==> src/rtl/pht_pkg.sv <==
// Shared definitions for the pattern history table: counter encodings, update FSM
// states and the 2-bit saturating counter step.
package pht_pkg;

    localparam logic [1:0] PHT_SNT = 2'b00;
    localparam logic [1:0] PHT_WNT = 2'b01;
    localparam logic [1:0] PHT_WT  = 2'b10;
    localparam logic [1:0] PHT_ST  = 2'b11;

    typedef enum logic {
        ST_INIT,
        ST_RUN
    } pht_state_e;

    // Saturating step: taken moves toward strongly-taken, not-taken toward strongly-NT.
    function automatic logic [1:0] pht_sat_upd(input logic [1:0] ctr, input logic taken);
        logic [1:0] nxt;
        case (ctr)
            PHT_SNT: nxt = taken ? PHT_WNT : PHT_SNT;
            PHT_WNT: nxt = taken ? PHT_WT  : PHT_SNT;
            PHT_WT:  nxt = taken ? PHT_ST  : PHT_WNT;
            default: nxt = taken ? PHT_ST  : PHT_WT;
        endcase
        return nxt;
    endfunction

endpackage

==> src/rtl/pht_upd_fifo.sv <==
// Small synchronous FIFO with full/empty flags; head is read straight from storage.
// Shared by the PHT and BTB update paths.
module pht_upd_fifo #(
    parameter int W     = 11,
    parameter int DEPTH = 4
) (
    input  logic         clk,
    input  logic         rst,
    input  logic         push,
    input  logic [W-1:0] push_data,
    input  logic         pop,
    output logic [W-1:0] head,
    output logic         full,
    output logic         empty
);

    localparam int AW = $clog2(DEPTH);

    // One extra pointer bit tells full from empty when the indices match.
    logic [AW:0]  wr_ptr;
    logic [AW:0]  rd_ptr;
    logic [W-1:0] mem [DEPTH];
    logic         do_push;
    logic         do_pop;

    assign do_push = push & ~full;
    assign do_pop  = pop & ~empty;

    always_ff @(posedge clk) begin
        if (rst) begin
            wr_ptr <= '0;
            rd_ptr <= '0;
        end else begin
            if (do_push) wr_ptr <= wr_ptr + (AW+1)'(1);
            if (do_pop)  rd_ptr <= rd_ptr + (AW+1)'(1);
        end
    end

    always_ff @(posedge clk) begin
        if (do_push) mem[wr_ptr[AW-1:0]] <= push_data;
    end

    assign head  = mem[rd_ptr[AW-1:0]];
    assign empty = (wr_ptr == rd_ptr);
    assign full  = (wr_ptr[AW] != rd_ptr[AW]) && (wr_ptr[AW-1:0] == rd_ptr[AW-1:0]);

endmodule

==> src/rtl/pht_upd_ctrl.sv <==
// PHT update controller: init sweep after reset, then a two-stage read-modify-write
// of saturating counters over RAM ports B (read) and C (write) with write forwarding.
module pht_upd_ctrl
    import pht_pkg::*;
#(
    parameter int         IDX_W      = 10,
    parameter int         FIFO_DEPTH = 4,
    parameter logic [1:0] INIT_VAL   = PHT_WNT
) (
    input  logic             clk,
    input  logic             rst,
    input  logic             upd_valid,
    output logic             upd_ready,
    input  logic [IDX_W-1:0] upd_index,
    input  logic             upd_taken,
    output logic             ram_rd_en,
    output logic [IDX_W-1:0] ram_rd_addr,
    input  logic [1:0]       ram_rd_data,
    output logic             ram_wr_en,
    output logic [IDX_W-1:0] ram_wr_addr,
    output logic [1:0]       ram_wr_data,
    output logic             init_busy
);

    typedef struct packed {
        logic [IDX_W-1:0] idx;
        logic             taken;
    } upd_ent_t;

    localparam int STAGES = 2;

    pht_state_e       state;
    pht_state_e       state_nx;
    logic [IDX_W-1:0] sweep;
    upd_ent_t         push_ent;
    upd_ent_t         head_ent;
    upd_ent_t         wr_ent;
    logic             fifo_full;
    logic             fifo_empty;
    logic             push;
    logic             pop;
    // vld_pipe[1]: WR stage holds an update; vld_pipe[2]: last cycle's write is forwardable
    logic [STAGES:1]  vld_pipe;
    logic [IDX_W-1:0] fwd_addr;
    logic [1:0]       fwd_data;
    logic [1:0]       old_ctr;
    logic [1:0]       new_ctr;

    assign push_ent  = '{idx: upd_index, taken: upd_taken};
    assign upd_ready = ~rst & ~fifo_full;
    assign push      = upd_valid & upd_ready;

    pht_upd_fifo #(
        .W     (IDX_W + 1),
        .DEPTH (FIFO_DEPTH)
    ) u_fifo (
        .clk       (clk),
        .rst       (rst),
        .push      (push),
        .push_data (push_ent),
        .pop       (pop),
        .head      (head_ent),
        .full      (fifo_full),
        .empty     (fifo_empty)
    );

    // Port B returns the pre-write value on a same-cycle collision, so the
    // previous write must override it.
    assign old_ctr = (vld_pipe[2] && (fwd_addr == wr_ent.idx)) ? fwd_data : ram_rd_data;
    assign new_ctr = pht_sat_upd(old_ctr, wr_ent.taken);

    always_ff @(posedge clk) begin
        if (rst) state <= ST_INIT;
        else     state <= state_nx;
    end

    always_comb begin
        state_nx    = state;
        pop         = 1'b0;
        init_busy   = 1'b1;
        ram_rd_en   = 1'b0;
        ram_rd_addr = '0;
        ram_wr_en   = 1'b0;
        ram_wr_addr = '0;
        ram_wr_data = '0;
        if (!rst) begin
            case (state)
                ST_INIT: begin
                    ram_wr_en   = 1'b1;
                    ram_wr_addr = sweep;
                    ram_wr_data = INIT_VAL;
                    if (&sweep) state_nx = ST_RUN;
                end
                ST_RUN: begin
                    init_busy = 1'b0;
                    pop       = ~fifo_empty;
                    ram_rd_en = pop;
                    if (pop) ram_rd_addr = head_ent.idx;
                    ram_wr_en = vld_pipe[1];
                    if (vld_pipe[1]) begin
                        ram_wr_addr = wr_ent.idx;
                        ram_wr_data = new_ctr;
                    end
                end
                default: state_nx = ST_INIT;
            endcase
        end
    end

    always_ff @(posedge clk) begin
        if (rst) begin
            sweep    <= '0;
            vld_pipe <= '0;
            wr_ent   <= '0;
            fwd_addr <= '0;
            fwd_data <= '0;
        end else begin
            if (state == ST_INIT) sweep <= sweep + IDX_W'(1);
            // Forward-valid only ever follows a RUN write, so it is clear entering RUN.
            vld_pipe <= {vld_pipe[1] & (state == ST_RUN), pop};
            if (pop) wr_ent <= head_ent;
            if (vld_pipe[1]) begin
                fwd_addr <= wr_ent.idx;
                fwd_data <= new_ctr;
            end
        end
    end

endmodule
==> config.mk <==
export PLATFORM = ihp-sg13g2
export DESIGN_NAME = pht_upd_ctrl
export DESIGN_NICKNAME = d
export VERILOG_FILES = /design/src/rtl/pht_pkg.sv /design/src/rtl/pht_upd_fifo.sv /design/src/rtl/pht_upd_ctrl.sv
export SDC_FILE = /design/constraint.sdc
export NUM_CORES = 1
export LEC_CHECK = 0
export ABC_CLOCK_PERIOD_IN_PS = 1550
export BUFFER_PORTS_ARGS = -buffer_cell sg13g2_buf_1
export CAP_MARGIN = 20
export CORE_ASPECT_RATIO = 0.5
export CORE_MARGIN = 20
export CORE_UTILIZATION = 59
export DETAILED_ROUTE_END_ITERATION = 10
export GPL_ROUTABILITY_DRIVEN = 0
export GPL_TIMING_DRIVEN = 1
export PLACE_DENSITY = 0.79
export SETUP_SLACK_MARGIN = 0.4
export SLEW_MARGIN = 20
export SYNTH_ARGS = -nofsm -noshare
export SYNTH_HDL_FRONTEND = slang
export SYNTH_SLANG_ARGS = --single-unit
export TNS_END_PERCENT = 1
==> constraint.sdc <==
create_clock -name clk -period 1.55 [get_ports clk]
set_input_delay 0.0775 -clock clk [delete_from_list [all_inputs] [get_ports clk]]
set_output_delay 0.0775 -clock clk [all_outputs]
set_load 0.02 [all_outputs]
==> results of run 1 <==
-- critical path, stage by stage, from the launching register on --
cell,delay [ns]
dfrbpq_2,0.19
xnor2_1,0.10
nand4_1,0.20
buf_1,0.12
buf_1,0.06
buf_1,0.07
buf_2,0.08
buf_1,0.07
buf_1,0.06
buf_1,0.07
or3_1,0.15
a221oi_1,0.14
o21ai_1,0.07
-- power by group --
part / switching [µW] / total (µW) / internal (µW)
clock network: 705 / 2260 / 1560
registers: 90.7 / 3490 / 3400
logic: 137 / 338 / 201
-- state kept, by name, indices dropped and copies added, names as in the netlist, named ones only --
name,cells
u_fifo.mem,44
vld_pipe,2
fwd_data,2
fwd_addr,10
wr_ent,11
u_fifo.rd_ptr,3
u_fifo.wr_ptr,3
state,1
sweep,10
-- kinds of logic after synthesis --
group / share of synthesized area (%)
compound gates: 5.25
simple gates: 14.2
mux: 16.7
buf+inv: 4.09
other cells: 0.0924
flops: 54.9
xor+xnor: 4.81
-- area by class of cell --
| class | instances | area [µm²] | share of cell area [%] |
|---|---|---|---|
| sequential | 88 | 4350 | 42.9 |
| multi-input combinational | 262 | 3240 | 32.0 |
| timing repair buffer | 104 | 1000 | 9.90 |
| clock buffer | 17 | 749 | 7.41 |
| tie | 88 | 639 | 6.31 |
| inverter | 17 | 98.0 | 0.968 |
| clock inverter | 8 | 43.5 | 0.430 |
-- metal layers --
| layer | share of wire (%) | vias up | track usage [%] |
|---|---|---|---|
| Metal5 | 0 | - | 0 |
| Metal4 | 3.7 | 0 | 0.302 |
| Metal3 | 46 | 77 | 13.1 |
| Metal2 | 50 | 1454 | 19.3 |
| Metal1 | - | 1711 | - |
-- placed cells by master (no fill, tap or decap), types with 18 or more instances in the layout --
cell / synthesis / final
mux2_1: 49 / 49
nor2_1: 23 / 21
xnor2_1: 18 / 18
nand2_1: 54 / 53
buf_1: 16 / 73
inv_1: 17 / 24
a21oi_1: 36 / 35
dfrbpq_2: 0 / 19
tiehi: 1 / 88
dfrbpq_1: 88 / 69
-- metrics by stage --
| stage | TNS (ns) | instance area (µm²) | cells | total power, µW |
|---|---|---|---|---|
| final | 0 | 10100 | 584 | 6090 |
| after global routing | -0.102 | 10100 | 584 | 6240 |
| after CTS | 0 | 9880 | 583 | 6090 |
| after detailed placement | 0 | 8800 | 526 | 3820 |
| after global placement | 0 | 8800 | 526 | 3810 |
| after floorplan | 0 | 8480 | 479 | 3730 |
-- synthesized netlist by cell type, types with 5 or more instances --
master / instances / area, µm²
nand3_1: 17 / 154
nand2b_1: 12 / 109
buf_1: 16 / 116
inv_1: 17 / 92.5
mux2_1: 49 / 889
nand2_1: 54 / 392
dfrbpq_1: 88 / 4310
a21oi_1: 36 / 327
nor2_1: 23 / 167
xnor2_1: 18 / 261
nor2b_1: 8 / 72.6
mux4_1: 11 / 419
o21ai_1: 5 / 45.4
xor2_1: 8 / 116
-- repair_timing --
item                                    CTS  global route
setup buffers                            32             1
endpoints found under the setup margin   77            83
hold endpoints to repair                  0             0
cloned                                    0             0
resized for setup                        16            59
pin swaps                                 6            17
-- final timing paths --
| path | cells after the start | slack (ns) | to | start |
|---|---|---|---|---|
| worst max-delay path | 12 | 0.06 | fwd_data[1] | fwd_addr[5] |
| worst min-delay path | 2 | 0.03 | u_fifo.mem[0][3] | upd_index[2] |
| worst max register to register | 12 | 0.06 | fwd_data[1] | fwd_addr[5] |
| worst min register to register | 1 | 0.32 | u_fifo.mem[1][4] | u_fifo.mem[1][4] |
==> metrics.txt, run 1 <==
Vert. Die Dim=about 120 µm; worst hold margin=0.0259 ns; DR vias=around 3.2k; initial antenna violation count=0; Vias/cell=~5.6; die width=203 µm; max-fanout violation count=1; CTS tree=built; H-tree depth=4; floorplan row count=20; WL/cell=between 20 and 25 µm; fin crit period=1.49 ns; startpoint types=flop; final-layout fill cell count=411; nets=roughly 600; largest net degree at the start of global routing=17; Relative slew margins=approximately nine tenths; Fin Clk Skew=between 0.005 and 0.006 ns; first-pass GRT wire length=22400 µm; Buffers on Ports=41; clock transition at the registers of the reported paths=roughly 0.030 ns; Die Footprint=~25000 µm²; I/O pin count=42; GRT Util Overall=under 10%; worst skew pair latency=0.29 ns; final period utilization=around 96%; DRT Metal2 WL=7190 µm; hpwl dp=about 9900 µm; Critical Path RT=roughly 1.7 ns; Root Buffer=buf_8; Min-Delay Path Class=in2reg; CP max FO=2; Final ANT Viol Nets=0; failing checks=max-fanout violations; Worst VDD drop=slightly below 0.008 V; Metal4 wire len=between 500 and 600 µm; GR Overflow Total=0; post-synthesis sequential area ratio=a little over half; final hold violation count=0; Setup WS pre-CTS=about 0.23 ns; number of distinct library cells after synthesis=31; power per cell area=between 600 and 700 nW/µm²; Routed WL=14200 µm; clk sinks=just under 90; CTS Hold Bufs=0; Worst setup EP type=flop; initial core utilization=a little under two thirds; Max clock buf depth=2; P&R area growth vs syn=28.9%; antenna cells=0; status=complete, but fails checks; vias in the first global route=around 3.5k; Setup CP Type=reg2reg; Max Freq=about 670 MHz; drc violations=0; gate count of the mapped netlist=slightly below 400; layout cell share with drive strength beyond 1=about 14%; first drt pass iteration count=4; Syn Std Cell Area=about 7900 µm²; Synth Flop Type=dfrbpq_1; tap cells=0; final setup vio count=0; post-route setup slack=0.0566 ns; Yosys reg bits=88; final core occ=82.3%; core area=between 10000 and 15000 µm²; Synth warnings=1; worst-margin pin slew=0.225 ns; Starting DRT DRC Count=roughly 170; Pleak=roughly 0.22 µW; Syn Area/Cell=between 20 and 25 µm²; CTS Buf Count=17; Max Transition Viols Final=0; maxcap violations=0; Metal3 routed WL=6530 µm; RSZ-0062 raised after global routing=true; WP data arrival=1.66 ns
(Power assumes the default switching activity.)
==> inputs of run 2 (changes only) <==
- CORE_ASPECT_RATIO: 0.5 -> 0.8
==> run 2 against run 1 <==
- the flow still finishes with violations (max-fanout violations)
- via count increased by 1.8%
- clock power is 39% lower
- die area fell by 2.0%
- core utilization is 1.7 points lower
- clock-buffer cell count unchanged
- non-clock buffer count fell by 4
- cell count decreased by 0.68%
- sequential power is essentially flat
==> metrics.txt, run 2 (synthesis results as in run 1) <==
status=complete, but fails checks; failing checks=max-fanout violations; GRT Util Overall=7.99%; reg2reg path depth=12; Worst setup EP type=output port; layout cell share with drive strength beyond 1=~20%; Critical Path RT=1.47 ns; largest net degree at the start of global routing=17; cell family with most CP delay=simple AND/OR/NAND/NOR gates; Crit. Startpoint=fwd_addr[8]; RSZ-0062 raised after global routing=true; WL/cell=24.8 µm; nets=590; first-pass GRT wire length=21600 µm; Die Footprint=roughly 24000 µm²; Max Freq=between 600 and 700 MHz; CP peak stage delay=0.23 ns; Fin Clk Skew=~0.0044 ns; final-layout fill cell count=around 440; Routed WL=14400 µm; drc violations=0; Max Transition Viols Final=0; I/O pin count=42; power per cell area=about 510 nW/µm²; H-tree depth=4; maxcap violations=0; core area=roughly 13000 µm²; Worst Path Buf+Inv=2; P&R area growth vs syn=29.7%; max-fanout violation count=1; most frequent cells in the layout=88 x tiehi, 67 x dfrbpq_1, 49 x mux2_1; Reg2Reg Setup Slack=0.04 ns; final period utilization=97.4%; Vias/cell=roughly 5.7; CP max FO=3; Vert. Die Dim=roughly 140 µm; GR Overflow Total=0; fin crit period=between 1.5 and 2 ns; antenna cells=0; vias in the first global route=3417; total power=5200 µW; Buffers on Ports=41; Setup WS pre-CTS=roughly 0.17 ns; most common cell after layout, fill and taps aside=tiehi; final setup vio count=0; first drt pass iteration count=4; Placed Instances=526; Pleak=about 0.24 µW; Hold Path Cell Cnt=2; worst-margin pin slew=0.234 ns; Root Buffer=buf_4; CTS Buf Count=17; Setup CP Type=reg2out; Max clock buf depth=2; hpwl dp=between 10000 and 15000 µm; Relative slew margins=90.7%; post-route setup slack=0.0403 ns; critical path, cell by cell=xnor2_1, nand4_1, buf_2, nor3_2, mux2_1, a21oi_2, buf_2; max reg flops=44; Worst VDD drop=around 0.0056 V; Hold Path Origin=upd_taken; final hold violation count=0; Reg2Reg Capture Point=fwd_data[1]; WP data arrival=approximately 1.4 ns; startpoint types=flop; worst hold margin=approximately 0.015 ns; floorplan row count=26; fin cells=580; worst skew pair latency=around 0.33 ns; die width=169 µm; clk sinks=slightly below 90; Top cell by count, worst path=buf_2; tap cells=0; initial antenna violation count=0; Final ANT Viol Nets=0; CTS tree=built; Min-Delay Path Class=in2reg; reg-to-reg startpoint=fwd_addr[8]; initial core utilization=between 60 and 70%; slowest CP cell=mux2_1; Hold Path Sink=u_fifo.mem[2][0]; clock transition at the registers of the reported paths=0.03 ns; DR vias=3301; Starting DRT DRC Count=183
[run 2: report_power, final]
group	internal, µW	total (µW)	switching [µW]
combinational	210	351	141
sequential	3390	3480	91.3
clock	794	1370	573
total	4390	5200	806
[run 2: worst max-delay path by stage]
stage / end / slack, ns / cells after the start
global placement: ram_wr_data[0] / 0.24 / 6
detailed placement: u_fifo.mem[0][6] / 0.17 / 6
CTS: ram_wr_data[0] / 0.07 / 6
floorplan: u_fifo.mem[0][10] / 0.41 / 7
finish: ram_wr_data[0] / 0.04 / 7
global route: ram_wr_data[0] / -0.08 / 7
[run 2: area by class of cell]
type / count / area (µm²) / share of cell area, %
Inverter: 17 / 122 / 1.19
Clock inverter: 8 / 43.5 / 0.428
Clock buffer: 17 / 392 / 3.85
Sequential cell: 88 / 4350 / 42.7
Timing Repair Buffer: 100 / 1330 / 13.1
Tie cell: 88 / 639 / 6.27
Multi-Input combinational cell: 262 / 3300 / 32.4
[run 2: what timing repair did]
item                       CTS  global route
setup buffers               16             3
hold endpoints to repair    39             0
setup endpoints to repair   83            79
gates resized for setup     18           113
pin swaps                    8            18
gates cloned                 0             0
hold buffers                10             0
[run 2: stage by stage]
stage	util [%]	instance area (µm²)	setup TNS [ns]
after floorplan	-	8480	0
after global placement	69.6	8800	0
after detailed placement	69.6	8800	0
after CTS	75.6	9560	0
after global routing	80.5	10200	-0.190
final	80.5	10200	0
[run 2: per-layer routing]
layer	GRT usage [%]	routed length, µm	vias up
Metal1	-	-	1702
Metal2	20.6	7770	1522
Metal3	12.5	6200	77
Metal4	0	442	0
Metal5	0	0	-
==> inputs of run 3 (changes only) <==
- ABC_AREA: unset -> 1
==> run 3 against run 2 <==
- the run ends with max-fanout violations, negative setup slack unresolved
- die area rose by 1.2%
- critical path depth is 8 higher
- total power shrank 2.2%
- sequential power decreased by 2%
- wire length up 4.9%
- maximum frequency is 5.0% lower
- sequential share of layout area down 0.16 points
- clock skew barely moved
- combinational power fell by 12%
- critical path type is now reg2reg
- critical endpoint is now fwd_data[0]
- largest power group unchanged
==> metrics.txt, run 3 <==
status=complete, but fails checks; failing checks=max-fanout violations, negative setup slack; Buffers on Ports=between 40 and 50; number of distinct library cells after synthesis=29; worst-margin pin slew=0.263 ns; CTS Buf Count=17; slowest CP cell=dfrbpq_2; NetSw=a little over 800 µW; Relative slew margins=89.5%; fin crit period=roughly 1.6 ns; Synth warnings=1; Vias/cell=5.34; P&R area growth vs syn=28.3%; Crit. Startpoint=wr_ent[8]; Top cell by count, worst path=buf_1; vias in the first global route=between 3k and 4k; Max Freq=between 600 and 700 MHz; final setup vio count=1; Vert. Die Dim=144 µm; simple-gate share of the synthesized area=roughly 20%; first drt pass iteration count=4; worst skew pair latency=0.33 ns; Worst setup EP type=flop; drc violations=0; GRT Util Overall=a little over 8%; xor/xnor share of the synthesized area=roughly 1.8%; Routed WL=between 15000 and 20000 µm; WL/cell=~21 µm; count leader, synth=nand2_1; DR vias=3853; GR Overflow Total=0; Die Footprint=around 24000 µm²; Yosys reg bits=88; Syn Std Cell Area=7980 µm²; total power=roughly 5100 µW; clk sinks=88; clock share of power=roughly 27%; DRT Metal2 WL=between 7000 and 8000 µm; Worst VDD drop=between 0.007 and 0.008 V; max-fanout violation count=1; max reg flops=44; gate count of the mapped netlist=around 530; main combinational cell family by area after synthesis=simple AND/OR/NAND/NOR gates; Sequential Power Share=between 60% and 70%; H-tree depth=4; power per cell area=497 nW/µm²; reg-to-reg startpoint=wr_ent[8]; antenna cells=0; cell taking the most area after synthesis=dfrbpq_1; tap cells=0; Metal3 routed WL=6440 µm; post-route setup slack=-0.0389 ns; fin cells=a little over 700; largest net degree at the start of global routing=17; CTS tree=built; Power Internal=around 4300 µW; CP peak stage delay=approximately 0.21 ns; most frequent cells in the layout=97 x o21ai_1, 88 x tiehi, 78 x nand2_1; Pleak=about 0.23 µW; clock transition at the registers of the reported paths=approximately 0.03 ns; post-route design area=between 10000 and 15000 µm²; post-synthesis mux area share=less than 1%; CP max FO=4; Max clock buf depth=2; initial core utilization=a little over three fifths; floorplan row count=26; first-pass GRT wire length=approximately 23000 µm; post-synthesis sequential area ratio=54.0%; Setup CP Type=reg2reg; final period utilization=103%; Critical Path RT=around 1.8 ns; Synth Flop Type=dfrbpq_1; Placed Instances=roughly 660; core area=12700 µm²; startpoint types=flop; Comb power frac=~6%; Metal4 wire len=638 µm; layout cell share with drive strength beyond 1=19.6%; Starting DRT DRC Count=around 240; Syn Area/Cell=~15 µm²; WP data arrival=around 1.8 ns; maxcap violations=0; critical path, cell by cell=xnor2_1, nand2_1, nor2b_2, nand3_1, buf_1, o21ai_1, nand2b_1, nand2_2, buf_1, buf_1, buf_1, buf_1, buf_1, buf_1, nand2_1; RSZ-0062 raised after global routing=true; Hold Path Origin=rst; top cell type's share of synthesized area=54.0%; placed cell area=8810 µm²; initial antenna violation count=0; final core occ=~80%; Root Buffer=buf_4; Min-Delay Path Class=in2reg; hpwl dp=10900 µm; Max Transition Viols Final=0; Final ANT Viol Nets=0; top post-synthesis cells by count=98 x nand2_1, 97 x o21ai_1, 88 x dfrbpq_1; most common cell after layout, fill and taps aside=o21ai_1; Synth area leaders=dfrbpq_1 54%, o21ai_1 11%, nand2_1 8.9%, inv_1 4.9%, nor2_1 4.1%; nets=731; Sw Share=~16%; I/O pin count=42; final hold violation count=0; worst hold margin=approximately 0.12 ns; Fin Clk Skew=0.00403 ns; compound-cell area share of the yosys netlist=between 10 and 15%; die width=roughly 170 µm
-- run 3: changes by cell type after synthesis, sizes merged, moves of 10 or more --
cell,delta
nand2,+50
nor3,+15
nor2,+23
mux4,-11
o21ai,+92
mux2,-48
inv,+57
nand2b,-10
-- run 3: through the flow --
step / setup TNS, ns / setup WS, ns
global placement: 0 / 0.143
finish: -0.0389 / -0.0389
global route: -0.398 / -0.170
CTS: 0 / 0.0491
floorplan: 0 / 0.453
detailed placement: 0 / 0.149
-- run 3: worst paths after layout --
kind	endpoint	slack [ns]	cells after the start
max	fwd_data[0]	-0.04	15
min	state	0.12	3
max reg2reg	fwd_data[0]	-0.04	15
min reg2reg	u_fifo.mem[2][10]	0.29	2
-- run 3: layout make-up --
class / instances / area [µm²]
clock buffer: 17 / 392
clock inverter: 8 / 43.5
fill: 514 / 2510
inverter: 74 / 450
multi-input combinational: 339 / 3100
sequential: 88 / 4350
tie: 88 / 639
timing repair buffer: 107 / 1250
-- run 3: cells by family after synthesis --
| logic type | count (synthesis) |
|---|---|
| AOI/OAI and AO/OA | 128 |
| xor gates and xnor gates | 10 |
| buffers and inverters | 101 |
| DFF | 88 |
| muxes | 1 |
| other | 1 |
| and+or+nand+nor | 200 |
-- run 3: repair_timing --
action	4_1_cts	5_1_grt
pin swaps	8	51
resized for setup	37	104
hold endpoints to repair	43	0
hold buffers	13	0
setup endpoints to repair	82	89
setup buffers	14	8
-- run 3: critical path: cells and delay by family (launching register included) --
family	cells	cell delay (ns)
buffers and inverters	7	0.53
AND/OR/NAND/NOR	6	0.50
flip-flops	1	0.21
XOR/XNOR	1	0.12
AO/OA/AOI/OAI	1	0.12
-- run 3: power by group through the flow --
stage / clock, µW / combinational [µW] / sequential [µW]
finish: 1370 / 308 / 3400
global route: 1480 / 348 / 3420
CTS: 1390 / 276 / 3400
detailed placement: 0 / 251 / 3430
global placement: 0 / 239 / 3420
floorplan: 0 / 200 / 3400
-- run 3: routing by layer --
| layer | part of all wire (%) | track usage (%) |
|---|---|---|
| Metal4 | 4.2 | 0.0971 |
| Metal3 | 43 | 13.2 |
| Metal5 | 0.36 | 0 |
| Metal2 | 53 | 20.8 |
